**src/rtl/decode_arb_pkg.sv**
```systemverilog
// Shared types and constants for the two-source decode stream arbiter.
// Pure declarations: no latency, no flow control.
package decode_arb_pkg;

  typedef enum logic {
    IDLE = 1'b0,
    BUSY = 1'b1
  } state_t;

  typedef logic src_id_t;

  localparam int NUM_SRC       = 2;
  localparam int TAG_DEPTH_DEF = 4;

  // Round-robin pick: rr_ptr breaks ties, a lone valid source always wins.
  function automatic src_id_t rr_pick(input logic v0, input logic v1, input src_id_t ptr);
    if (v0 && v1) return ptr;
    else if (v1)  return 1'b1;
    else          return 1'b0;
  endfunction

endpackage

```
**src/rtl/tag_fifo.sv**
```systemverilog
// Owner-ID FIFO recording grant order for the output demux; 1-cycle push-to-visible.
// Push ignored when full, pop ignored when empty; simultaneous push/pop keeps the count.
module tag_fifo
  import decode_arb_pkg::*;
#(
  parameter int DEPTH = TAG_DEPTH_DEF
) (
  input  logic    clk,
  input  logic    reset,
  input  logic    push,
  input  src_id_t push_dat,
  input  logic    pop,
  output src_id_t pop_dat,
  output logic    full,
  output logic    empty
);

  localparam int AW = $clog2(DEPTH);

  logic [AW-1:0] wr_ptr;
  logic [AW-1:0] rd_ptr;
  logic [AW:0]   cnt;
  src_id_t       mem [DEPTH];

  logic push_ok;
  logic pop_ok;

  assign full    = (cnt == (AW+1)'(DEPTH));
  assign empty   = (cnt == '0);
  assign push_ok = push && !full;
  assign pop_ok  = pop && !empty;
  assign pop_dat = mem[rd_ptr];

  always_ff @(posedge clk or negedge reset) begin
    if (!reset) begin
      wr_ptr <= '0;
      rd_ptr <= '0;
      cnt    <= '0;
    end else begin
      if (push_ok) wr_ptr <= wr_ptr + AW'(1);
      if (pop_ok)  rd_ptr <= rd_ptr + AW'(1);
      case ({push_ok, pop_ok})
        2'b10:   cnt <= cnt + (AW+1)'(1);
        2'b01:   cnt <= cnt - (AW+1)'(1);
        default: cnt <= cnt;
      endcase
    end
  end

  // Storage needs no reset: entries are only read once counted in.
  always_ff @(posedge clk) begin
    if (push_ok) mem[wr_ptr] <= push_dat;
  end

endmodule

```
**src/rtl/decode_stream_arbiter.sv**
```systemverilog
// Per-packet round-robin arbiter sharing one ZFP decode pipeline between two encoded-bit streams.
// Grant costs 1 IDLE cycle, flits pass through in 0 cycles; m_ready goes straight to the owning source.
module decode_stream_arbiter
  import decode_arb_pkg::*;
#(
  parameter int DATA_W    = 64,
  parameter int TAG_DEPTH = TAG_DEPTH_DEF,
  parameter int CNT_W     = 16
) (
  input  logic              clk,
  input  logic              reset,
  input  logic [DATA_W-1:0] s0_data_tdata,
  input  logic              s0_data_tlast,
  input  logic              s0_valid,
  output logic              s0_ready,
  input  logic [DATA_W-1:0] s1_data_tdata,
  input  logic              s1_data_tlast,
  input  logic              s1_valid,
  output logic              s1_ready,
  output logic [DATA_W-1:0] m_data_tdata,
  output logic              m_data_tlast,
  output logic              m_valid,
  input  logic              m_ready,
  output logic              tag_id,
  output logic              tag_valid,
  input  logic              tag_ready,
  output logic [CNT_W-1:0]  pkt_cnt0,
  output logic [CNT_W-1:0]  pkt_cnt1
);

  state_t  state, state_nxt;
  src_id_t sel, sel_nxt;
  src_id_t rr_ptr, rr_nxt;
  src_id_t winner;
  src_id_t tag_head;

  logic grant;
  logic pkt_done;
  logic tag_full;
  logic tag_empty;

  logic [CNT_W-1:0] pkt_cnt [NUM_SRC];

  // Full is judged on the registered count, so a same-cycle pop never lets a grant through.
  assign grant    = (state == IDLE) && (s0_valid || s1_valid) && !tag_full;
  assign winner   = rr_pick(s0_valid, s1_valid, rr_ptr);
  assign pkt_done = m_valid && m_ready && m_data_tlast;

  always_ff @(posedge clk or negedge reset) begin
    if (!reset) begin
      state  <= IDLE;
      sel    <= 1'b0;
      rr_ptr <= 1'b0;
    end else begin
      state  <= state_nxt;
      sel    <= sel_nxt;
      rr_ptr <= rr_nxt;
    end
  end

  always_comb begin
    state_nxt = state;
    sel_nxt   = sel;
    rr_nxt    = rr_ptr;
    case (state)
      IDLE: begin
        if (grant) begin
          state_nxt = BUSY;
          sel_nxt   = winner;
        end
      end
      BUSY: begin
        if (pkt_done) begin
          state_nxt = IDLE;
          rr_nxt    = ~sel;
        end
      end
      default: state_nxt = IDLE;
    endcase
  end

  // A source dropping valid mid-packet keeps the grant; m_valid simply follows it.
  always_comb begin
    m_data_tdata = '0;
    m_data_tlast = 1'b0;
    m_valid      = 1'b0;
    s0_ready     = 1'b0;
    s1_ready     = 1'b0;
    if (state == BUSY) begin
      if (sel == 1'b1) begin
        m_data_tdata = s1_data_tdata;
        m_data_tlast = s1_data_tlast;
        m_valid      = s1_valid;
        s1_ready     = m_ready;
      end else begin
        m_data_tdata = s0_data_tdata;
        m_data_tlast = s0_data_tlast;
        m_valid      = s0_valid;
        s0_ready     = m_ready;
      end
    end
  end

  always_ff @(posedge clk or negedge reset) begin
    if (!reset) begin
      for (int i = 0; i < NUM_SRC; i++) pkt_cnt[i] <= '0;
    end else if (pkt_done) begin
      pkt_cnt[sel] <= pkt_cnt[sel] + CNT_W'(1);
    end
  end

  assign pkt_cnt0 = pkt_cnt[0];
  assign pkt_cnt1 = pkt_cnt[1];

  tag_fifo #(
    .DEPTH (TAG_DEPTH)
  ) u_tag_fifo (
    .clk      (clk),
    .reset    (reset),
    .push     (grant),
    .push_dat (winner),
    .pop      (tag_ready),
    .pop_dat  (tag_head),
    .full     (tag_full),
    .empty    (tag_empty)
  );

  assign tag_id    = tag_head;
  assign tag_valid = !tag_empty;

endmodule

```
**config.mk**
```make
export PLATFORM = asap7
export DESIGN_NAME = decode_stream_arbiter
export DESIGN_NICKNAME = d
export VERILOG_FILES = /design/src/rtl/decode_arb_pkg.sv /design/src/rtl/tag_fifo.sv /design/src/rtl/decode_stream_arbiter.sv
export SDC_FILE = /design/constraint.sdc
export NUM_CORES = 1
export LEC_CHECK = 0
export BUFFER_PORTS_ARGS = -buffer_cell BUFx4_ASAP7_75t_R
export CORE_MARGIN = 1
export CORE_UTILIZATION = 52
export CORNER = BC
export CTS_CLUSTER_SIZE = 8
export DETAILED_ROUTE_END_ITERATION = 6
export PLACE_DENSITY_LB_ADDON = 0.2
export SYNTH_ARGS = -nofsm -noshare
export SYNTH_HDL_FRONTEND = slang
export SYNTH_SLANG_ARGS = --single-unit
```
**constraint.sdc**
```tcl
# times in ps, capacitances in fF
create_clock -name clk -period 380 [get_ports clk]
set_input_delay 38 -clock clk [delete_from_list [all_inputs] [get_ports clk]]
set_output_delay 38 -clock clk [all_outputs]
set_load 10 [all_outputs]
```
==> Word level (Yosys, flattened, before mapping) <==
Memory sizes are Yosys's and may differ from the RTL's.
Index checks and enable logic that the tools add are counted.
{ "word_totals": {"elab_cells": 61, "memories": 1, "register_bits": 42, "output_inout_bits": 102, "ram_bits": 4} }
{ "op_classes": {"n_mux": 24, "reduce_logical": 15, "magnitude_cmp": 2, "bitwise_logic": 3, "n_addsub": 5, "n_eq_ne": 3} }
{ "mem_list": {"columns": ["name", "words", "width", "rd", "rd_clocked_by_memory_dff", "wr", "line_no", "text"], "rows": [
  ["u_tag_fifo.mem", 4, 1, 1, 0, 1, "tag_fifo.sv:23", "src_id_t mem [DEPTH];"]
]} }
{ "op_table": {"columns": ["operator", "n"], "rows": [
  ["64-bit 2-to-1 mux", 2],
  ["16-bit 2-to-1 mux", 4],
  ["32-bit bitwise mux", 1],
  ["16-bit by 1-bit adder with 16-bit output (second input constant)", 1],
  ["16-bit demux with 1-bit select", 1],
  ["1-bit 2-to-1 mux", 14],
  ["1-bit logical AND", 8],
  ["3-bit case mux with 2 select lines", 1],
  ["2-bit by 1-bit adder with 2-bit output (second input constant)", 2],
  ["2-bit AND reduction", 2],
  ["3-bit by 1-bit adder with 3-bit output (second input constant)", 1],
  ["3-bit == test (second input constant)", 1],
  ["3-bit zero test", 1],
  ["3-bit by 1-bit subtractor with 3-bit output (second input constant)", 1],
  ["2-bit by 1-bit == test with 1-bit output (second input constant)", 1],
  ["2-bit == test (second input constant)", 1],
  ["2-bit greater-or-equal comparator (second input constant)", 1],
  ["1-bit zero test", 2],
  ["2-bit by 1-bit < comparator with 1-bit output (second input constant)", 1],
  ["1-bit inverter", 2],
  ["1-bit inverter with 2-bit output", 1],
  ["1-bit case mux with 2 select lines", 1],
  ["2-bit nonzero test", 1],
  ["1-bit logical OR", 1]
]} }

==> Logic depth before layout (Yosys ltp) <==
Gate-level depths: netlist (run 1).
{ "depth": {"word_depth": 6, "ltp_mapped": 8, "mapped_depth_nobuf": 5} }

==> By module <==
Synthesis (run 1) repeated with hierarchy kept, for this count alone.
{ "hier_totals": {"hier_cells": 484, "hier_area_um2": 56.468} }
{ "modules_own_cells": {"columns": ["mod", "area_per_inst_um2", "instances", "seq_area_each_um2", "cells_per_inst"], "rows": [
  ["decode_stream_arbiter", 47.268, 1, 13.268, 415],
  ["tag_fifo", 9.200, 1, 3.820, 69]
]} }

==> Worst setup path after synthesis (run 1) <==
OpenSTA, ideal clock, no wires.
{ "synth_timing": {"kind": "reg2out", "start": "register sel", "end": "output port s1_ready", "path_stages_with_launch": 7, "path_slack_ps": 157.4, "t_arrival_ps": 184.6, "path_cell_list": "DFFASRHQNx1 > BUFx6f > INVx2 > BUFx3 > BUFx2 > BUFx2 > AND3x1"} }
{ "synth_between": {"elab_chain_len": 2} }
{ "synth_lines": {"columns": ["item", "line_no", "text"], "rows": [
  ["start, declared", "decode_stream_arbiter.sv:32", "src_id_t sel, sel_nxt;"],
  ["start signal, assigned", "decode_stream_arbiter.sv:56", "sel <= sel_nxt;"],
  ["1-bit 2-to-1 mux", "decode_stream_arbiter.sv:90", "if (sel == 1'b1) begin"],
  ["1-bit 2-to-1 mux", "decode_stream_arbiter.sv:89", "if (state == BUSY) begin"],
  ["end, declared", "decode_stream_arbiter.sv:19", "output logic s1_ready,"]
]} }
Every way passes these cells.

==> Worst setup path after layout (run 1) <==
{ "layout_timing": {"start": "register sel", "end": "output port m_data_tdata[18]"} }
{ "layout_between": {"elab_chain_len": 2} }
{ "layout_lines": {"columns": ["item", "line_no", "text"], "rows": [
  ["64-bit 2-to-1 mux", "decode_stream_arbiter.sv:90", null],
  ["64-bit 2-to-1 mux", "decode_stream_arbiter.sv:89", null],
  ["end, declared", "decode_stream_arbiter.sv:20", "output logic [DATA_W-1:0] m_data_tdata,"]
]} }
Every way passes these cells.

==> flow_results.org, run 1 <==
** STA
- Number of slew-limit violations in the final report :: 0
- Hold violation count in the final report :: 0
- Hold timing on the final database bottoms out at a slack of 10.6 ps.
- Setup violations remaining at the end of the flow were counted as 0.
- Worst Clk Skew :: 4.60 ps
- Once routing completed, OpenROAD measured the worst setup slack at 77.6 ps.
- For the pin with the worst max-slew slack, the measured transition is 135 ps.
- Fraction of the cycle the final worst path needs :: 0.796
- Static timing analysis puts the maximum clock frequency at 3.31 GHz.
- Summed over all failing endpoints, the final setup total negative slack is 0 ps.
- Setup repair after global routing left no endpoint under its margin.
- Measured against its own limit, the worst slew margin works out to 0.577.
- The worst path needs 302 ps of the cycle, external delays included.

** Power
- Cell internal power was estimated by the tool at 1.02 mW.
- In this run the static leakage power is 57.2 nW.
- Net switching share of the total power :: 0.517
- Across the VDD grid, the largest voltage drop is 14.7 mV.
- NetSw :: 1.09 mW
- Power per standard cell area :: 24,700 mW/mm^2
- Of the total power, registers draw 0.149.
- Total Power Consumption :: 2.11 mW
- The share of total power dissipated in combinational logic is 0.795.
- Of the total power, the clock network draws 0.055.

** Route
- Once detail routing completed, the nets flagged for antenna violations numbered 0.
- After detailed routing, the average wire length per cell comes to 2.03 um.
- The detailed router finished its first iteration with 105 violations.
- For this run, design rule violations remaining after detail routing come to 0.
- After detailed routing, the number of vias per cell comes to 6.54.
- For this run, the detailed router's first-pass iteration total came to 3.
- In the detailed route, the total length drawn on M3 is 770 um.
- In the final routing, the length of wire on M2 measures 479 um.
- The routed design uses 272 um of M4 wire.
- Across all layers, the routed design uses 5,419 vias.
- After detailed routing, the total wire length is 1680 um.

** Final layout
- Share of layout cells above drive strength 1 :: 0.583
- For this run, the post-layout net count is 888.
- From synthesis to final layout, the design area changed by 46.0%.
- Counting the fill cells in the layout gives 572.
- Antenna diode count :: 0
- End-of-flow core utilization :: 0.788
- Leading cell type in the layout, fill and taps excluded :: BUFx4
- In the layout the commonest cells are BUFx4, AND2x2, AO21x1, INVx1.
- Post-route non-filler standard cell count :: 829
- After routing the design area is 85.2 um^2.

** Die
- DIE WIDTH :: 12.6 um
- During I/O placement, the number of pins put on the boundary was 238.
- The die covers 159 um^2.
- Starting density of the core :: 0.540
- Number of standard-cell rows in the floorplan :: 38
- The floorplan step set the die height to 12.6 um.
- The core region is 108 um^2.

** Status
- Result of the run :: complete, no violations

** Logic synthesis
- After synthesis the cells add up to 58.3 um^2.
- Ys Warns :: 1
- Gate count of the mapped netlist :: 497
- The synthesized netlist contains 33 unique library cells.
- Sequential element share of the synthesized area :: 0.293
- Synth Area per Inst :: 0.117 um^2
- Counting flops and latches in the post-synthesis netlist gives 46.

** Place
- Detail Placement HPWL :: 1390 um
- During placement, the flow inserted port buffers numbering 237.
- Once placement finished, the instance area stood at 84.2 um^2.
- At the placement stage, the worst setup path has a slack of 109 ps.
- At the end of routability-driven placement, the weighted congestion stood at 0.569.
- After detailed placement, the design holds a cell count of 820.

** Critical path
- Of all nets on the critical path, the largest fanout is 40.
- WS Path Type :: flop to output port
- The worst setup path is launched from a flop.
- Data on the critical path is required at its endpoint by 342 ps.
- The signal on the critical path passes through INVx2 -> BUFx3 -> AO21x1 -> AND2x2 -> BUFx4.
- Register-to-register path setup slack :: 101 ps
- The slowest stage of the critical path is the DFFASRHQNx1 cell.
- Worst endpoint data arrival time :: 264 ps
- For this run, the slowest stage of the critical path takes 52 ps.
- Critical Path Sink Type :: output port

** Clock network
- For the worst-skew pair, the clock arrives at the later sink with an insertion delay of 42 ps.
- CTS built an H-tree with a depth of 2.
- Max clock buf depth :: 2
- Clock tree from TritonCTS :: built
- Clk sinks :: 46
- Clock transition at path regs :: 33 ps
- CTS root buffer :: BUFx2
- Buffers inserted during clock tree synthesis total 5.
- Total setup buffers inserted after CTS :: 0

** Global route
- Pin count of the biggest net entering global routing :: 108
- The first global-routing pass estimated 2640 um of wire.
- Global routing finished with a remaining overflow of 0.
- Overall global routing resource usage :: 0.127
- Number of global-route vias before repair :: 5,280

** Run
- Maximum Capacitance Violations :: 0

** Worst hold path
- The worst hold path belongs to the class primary input to asynchronous set/reset pin.
[worst max-delay path: cells and delay by family (launching register included)]
kind                   cells  cell delay (ps)
buffers and inverters      3              116
DFF                        1               52
AOI/OAI and AO/OA          1               25
and+or+nand+nor            1               14
[synthesized netlist by cell type]
cell | number | share of area
BUFx6f | 2 | 0.0050
AO32x2 | 1 | 0.0022
NAND2x1 | 9 | 0.013
OR3x1 | 11 | 0.016
OAI21x1 | 2 | 0.0040
AND4x2 | 1 | 0.0020
AOI211x1 | 1 | 0.0030
AO31x2 | 2 | 0.0080
NOR2x1 | 10 | 0.015
OR5x1 | 4 | 0.0080
INVx2 | 1 | 0.0010
AND3x1 | 17 | 0.025
OA211x2 | 5 | 0.010
OR4x1 | 9 | 0.016
BUFx3 | 3 | 0.0045
AO21x1 | 89 | 0.13
XNOR2x2 | 27 | 0.074
DFFASRHQNx1 | 42 | 0.27
OA21x2 | 6 | 0.010
BUFx2 | 30 | 0.037
OA33x2 | 1 | 0.0025
AOI21x1 | 12 | 0.024
NOR3x1 | 3 | 0.0082
INVx1 | 46 | 0.034
AO22x1 | 1 | 0.0022
TIEHIx1 | 1 | 0.00075
DFFHQNx1 | 4 | 0.020
AND4x1 | 5 | 0.0087
OR2x2 | 5 | 0.0075
AND2x2 | 140 | 0.21
XNOR2x1 | 4 | 0.012
AND5x1 | 1 | 0.0020
AOI22x1 | 2 | 0.0050
[kinds of logic after synthesis]
family,after synthesis,synth area share
simple gates,215,0.333
compound gates,122,0.205
buf+inv,82,0.0825
flops,46,0.293
xor+xnor,31,0.0862
other cells,1,0.000750
[what timing repair did]
action	CTS	global route
resized for setup	0	0
hold endpoints to repair	0	3
hold buffers	0	1
setup endpoints to repair	0	0
[layer usage]
metal / up-vias / track usage / part of all wire
M4: 163 / 0.0750 / 0.16
M2: 2707 / 0.240 / 0.28
M7: - / 0 / 0
M3: 465 / 0.248 / 0.46
M5: 0 / 0.0641 / 0.094
M6: 0 / 0 / 0
M1: 2084 / - / -
[path summary, 6_finish.rpt]
| check | startpoint | endpoint | cells past startpoint |
|---|---|---|---|
| worst max-delay path | sel$_DFFE_PN0P_ | m_data_tdata[18] | 5 |
| worst min-delay path | reset | u_tag_fifo.wr_ptr[1]$_DFFE_PN0P_ | 2 |
| worst max register to register | sel$_DFFE_PN0P_ | pkt_cnt1[15]$_DFFE_PN0P_ | 6 |
| worst min register to register | pkt_cnt0[14]$_DFFE_PN0P_ | pkt_cnt0[14]$_DFFE_PN0P_ | 1 |
| max in group asynchronous | reset | pkt_cnt0[14]$_DFFE_PN0P_ | 2 |
| min in group clk | tag_ready | u_tag_fifo.rd_ptr[1]$_DFFE_PN0P_ | 3 |
[flip-flops by register name, indices dropped and copies added (netlist names)]
name,count
sel,1
rr_ptr,1
u_tag_fifo.cnt,3
u_tag_fifo.wr_ptr,2
pkt_cnt1,16
pkt_cnt0,16
state,1
u_tag_fifo.rd_ptr,2
u_tag_fifo.mem,4
[power groups by stage]
stage	logic, mW	registers, mW	clock network [mW]
finish	1.67	0.315	0.116
global route	1.72	0.319	0.121
CTS	1.68	0.314	0.116
detailed placement	1.67	0.320	0
global placement	1.66	0.318	0
floorplan	1.31	0.310	0
[area by class of cell]
| type | count | area [um^2] | share of cell area |
|---|---|---|---|
| Timing Repair Buffer | 242 | 24.7 | 0.290 |
| Inverter | 47 | 2.07 | 0.0243 |
| Multi-Input combinational cell | 368 | 36.4 | 0.427 |
| Sequential cell | 46 | 17.1 | 0.201 |
| Clock inverter | 1 | 0.0729 | 0.000856 |
| Tie cell | 42 | 1.84 | 0.0216 |
| Tap cell | 76 | 2.22 | 0.0260 |
| Clock buffer | 7 | 0.831 | 0.00976 |
No activity file was read; power rests on OpenSTA's default activity.
==> inputs of run 2 (changes only) <==
--- a/config.mk
+++ b/config.mk
@@ -5,9 +5,10 @@
 export SDC_FILE = /design/constraint.sdc
 export NUM_CORES = 1
 export LEC_CHECK = 0
+export ABC_AREA = 1
 export BUFFER_PORTS_ARGS = -buffer_cell BUFx4_ASAP7_75t_R
 export CORE_MARGIN = 1
-export CORE_UTILIZATION = 52
+export CORE_UTILIZATION = 48
 export CORNER = BC
 export CTS_CLUSTER_SIZE = 8
 export DETAILED_ROUTE_END_ITERATION = 6
==> constraint.sdc (replaced) <==
# times in ps, capacitances in fF
create_clock -name clk -period 300 [get_ports clk]
set_input_delay 30 -clock clk [delete_from_list [all_inputs] [get_ports clk]]
set_output_delay 30 -clock clk [all_outputs]
set_load 10 [all_outputs]
==> flow_results.org, run 2 <==
** Status
- The flow ran to the end, and the final reports show no timing, DRC or antenna violations.

** Route
- Once detail routing completed, the nets flagged for antenna violations numbered 0.
- Summing over every cut layer, the via total after detailed routing is 5,120.
- M3 wire length :: 721 um
- Final routed wirelength across all metal layers :: 1600 um
- Detailed router's first-iteration violation count :: 94
- After detailed routing, the number of vias per cell comes to 6.43.
- Wire segments on M4 add up to 241 um in the final route.
- M2 Wirelength :: 515 um
- Dividing the detail-routed wire length by the instance count gives 2.01 um.
- DRC violations left :: 0
- The first TritonRoute pass finished after 4 iterations.

** Place
- Routability-driven placement finished with a final weighted congestion of 0.543.
- Placed Cells incl. Taps :: 786
- Detail Placement HPWL :: 1350 um
- Total of buffers placed on input and output ports :: 237

** STA
- The worst pin sits at a relative slew slack of 0.685.
- Setup violations remaining at the end of the flow were counted as 0.
- Number of slew-limit violations in the final report :: 0
- Setup repair after global routing missed its margin :: no
- Maximum operating frequency :: 3.43 GHz
- The clock arrives with 3.79 ps of skew.
- The number of hold violations in the final report came to 0.
- For the final routed database, the setup TNS stands at 0 ps.
- Fraction of the cycle the final worst path needs :: 0.971
- For the pin with the worst max-slew slack, the measured transition is 101 ps.
- The smallest clock period supported by the final layout is computed as 291 ps.

** Clock network
- Clock tree from TritonCTS :: built
- Clock transition at path regs :: 19 ps
- The clock drives 46 sinks.
- Worst-Skew Late Latency :: 44 ps
- Max clock buf depth :: 2
- H-tree lvl count :: 2
- Cts bufs inserted :: 5
- CTS root buffer :: BUFx4

** Die
- Starting density of the core :: 0.486
- In this run the core area contains 40 standard-cell rows.
- The die is 12.9 um tall.
- Measured along the x axis, the die boundary spans 12.9 um.
- Count of pins on the block boundary :: 238
- Placeable core region :: 117 um^2
- The die covers 166 um^2.

** Power
- VDD sags by at most 19.4 mV.
- Clock network fraction of total power :: 0.054
- Summed over all nets, the switching power comes to 1.65 mW.
- Of the total power, registers draw 0.146.
- Of the total power, combinational logic draws 0.800.
- Internal portion of total power :: 1.23 mW
- Of the total power, the share spent switching nets is 0.574.
- Leakage Power :: 47.0 nW
- Power per standard cell area :: 34,200 mW/mm^2

** Worst hold path
- The worst hold path belongs to the class primary input to asynchronous set/reset pin.

** Final layout
- Area growth from synthesis to final layout :: 48.0%
- Post-route non-filler standard cell count :: 796
- The repair_antennas step left the layout with diodes totalling 0.
- Leading cell type in the layout, fill and taps excluded :: BUFx4
- Share of layout cells above drive strength 1 :: 0.413
- The net count of the finished layout is 851.
- Filler cell count :: 635
- In the layout the commonest cells are BUFx4, NAND2x1, AO22x1, INVx1, OAI21x1.

** Logic synthesis
- Cell with the most instances after synthesis :: NAND2x1
- Synth Register Bits :: 46
- Fraction of synthesized cell area taken by the top area cell type :: 0.279
- Sequential element share of the synthesized area :: 0.300
- After synthesis, the netlist uses 28 different library cells.
- Fraction of synthesis flops using an asynchronous set or reset pin :: 0.913
- For this run, the number of Yosys warnings is 1.
- Synth Cell Area :: 57.0 um^2
- Main synth FF type :: DFFASRHQNx1
- Ranked by total cell area, the synthesized netlist is headed by DFFASRHQNx1, NAND2x1, AO22x1.
- Most used standard cells in the synthesized netlist :: NAND2x1, AO22x1, INVx1
- The cell count after synthesis came out at 447.
- Library cell occupying the most area in the post-synthesis netlist :: DFFASRHQNx1
- The average instance in the mapped netlist occupies 0.127 um^2.

** Run
- Maximum Capacitance Violations :: 0

** Critical path
- Worst endpoint data arrival time :: 261 ps
- The worst setup path is captured at an output port.
- The critical path in this run is classified as flop to output port.
- The number of cells on the worst reg-to-reg path is 9.
- STA classifies the critical path startpoint as a flop.
- Of all nets on the critical path, the largest fanout is 65.
- Worst EP required :: 270 ps

** Global route
- Overall global routing resource usage :: 0.114
- The number of global-route vias before repair is 4,783.
- The first global-routing pass estimated 2440 um of wire.
- Pin count of the biggest net entering global routing :: 66
- The total overflow left after global routing is 0.
[run 2: changes by cell type after synthesis, sizes merged, moves of 9 or more]
cell	delta
AO21	-80
AO22	+65
OAI21	+47
OR4	-9
XNOR2	-31
AND3	-9
XOR2	+16
OR3	-11
NOR2	+18
AND2	-134
NAND2	+115
[run 2: power groups by stage]
stage	registers [mW]	logic (mW)	clock network [mW]
finish	0.422	2.31	0.156
CTS	0.424	2.30	0.157
global placement	0.428	2.29	0
global route	0.428	2.38	0.164
detailed placement	0.430	2.30	0
floorplan	0.416	1.81	0
[run 2: cells by family (layout without fill, tap and decap cells)]
| logic type | after synthesis | after routing | share of synthesized area |
|---|---|---|---|
| DFF | 46 | 46 | 0.300 |
| other | 1 | 42 | 0.000768 |
| and+or+nand+nor | 172 | 172 | 0.275 |
| AOI/OAI and AO/OA | 133 | 133 | 0.285 |
| xor gates and xnor gates | 16 | 16 | 0.0453 |
| buffers and inverters | 79 | 307 | 0.0947 |
[run 2: what timing repair did]
item                                    4_1_cts  5_1_grt
resized for setup                             0        4
endpoints found under the hold margin         4        0
setup buffers                                 0        1
hold buffers                                  1        0
endpoints found under the setup margin        0       37
[run 2: per-stage QoR]
step	area (um^2)	hold slack (ps)	util	setup WS, ps	power, mW
after floorplan	58.8	13.1	-	75.6	2.23
after global routing	84.3	7.23	0.719	1.06	2.97
final	84.3	4.71	0.719	8.82	2.88
after CTS	84.2	10.2	0.718	6.43	2.89
after detailed placement	83.1	38.9	0.709	36.7	2.73
after global placement	83.1	39.1	0.709	37.2	2.72
[run 2: area by class of cell]
cell class | count | area (um^2) | area share
Tie cell | 42 | 1.84 | 0.0218
Inverter | 52 | 2.39 | 0.0284
Sequential cell | 46 | 17.1 | 0.203
Tap cell | 80 | 2.33 | 0.0277
Multi-Input combinational cell | 321 | 34.5 | 0.409
Timing Repair Buffer | 247 | 25.2 | 0.299
Clock buffer | 8 | 0.991 | 0.0118
[run 2: routing by layer]
metal  part of all wire  vias to the layer above  GRT usage
M7                    0                        -          0
M4                 0.15                      147     0.0476
M6                    0                        0          0
M3                 0.45                      409      0.223
M2                 0.32                     2600      0.247
M1                    -                     1964          -
M5                0.076                        0     0.0405
[run 2: path summary, 6_finish.rpt]
path,from,slack [ps],endpoint
worst max register to register,sel$_DFFE_PN0P_,31,pkt_cnt0[13]$_DFFE_PN0P_
min in group clk,tag_ready,20,u_tag_fifo.rd_ptr[0]$_DFFE_PN0P_
worst min-delay path,reset,5,u_tag_fifo.cnt[2]$_DFFE_PN0P_
worst max-delay path,sel$_DFFE_PN0P_,9,m_data_tdata[37]
worst min register to register,rr_ptr$_DFFE_PN0P_,38,rr_ptr$_DFFE_PN0P_
max in group asynchronous,reset,267,pkt_cnt0[5]$_DFFE_PN0P_
[run 2: worst max-delay path, cell delays in order (launching register included)]
cell and delay, ps:
DFFASRHQNx1 64, BUFx3 24, NOR2x1 11, BUFx3 40, AO22x1 33, BUFx4 26
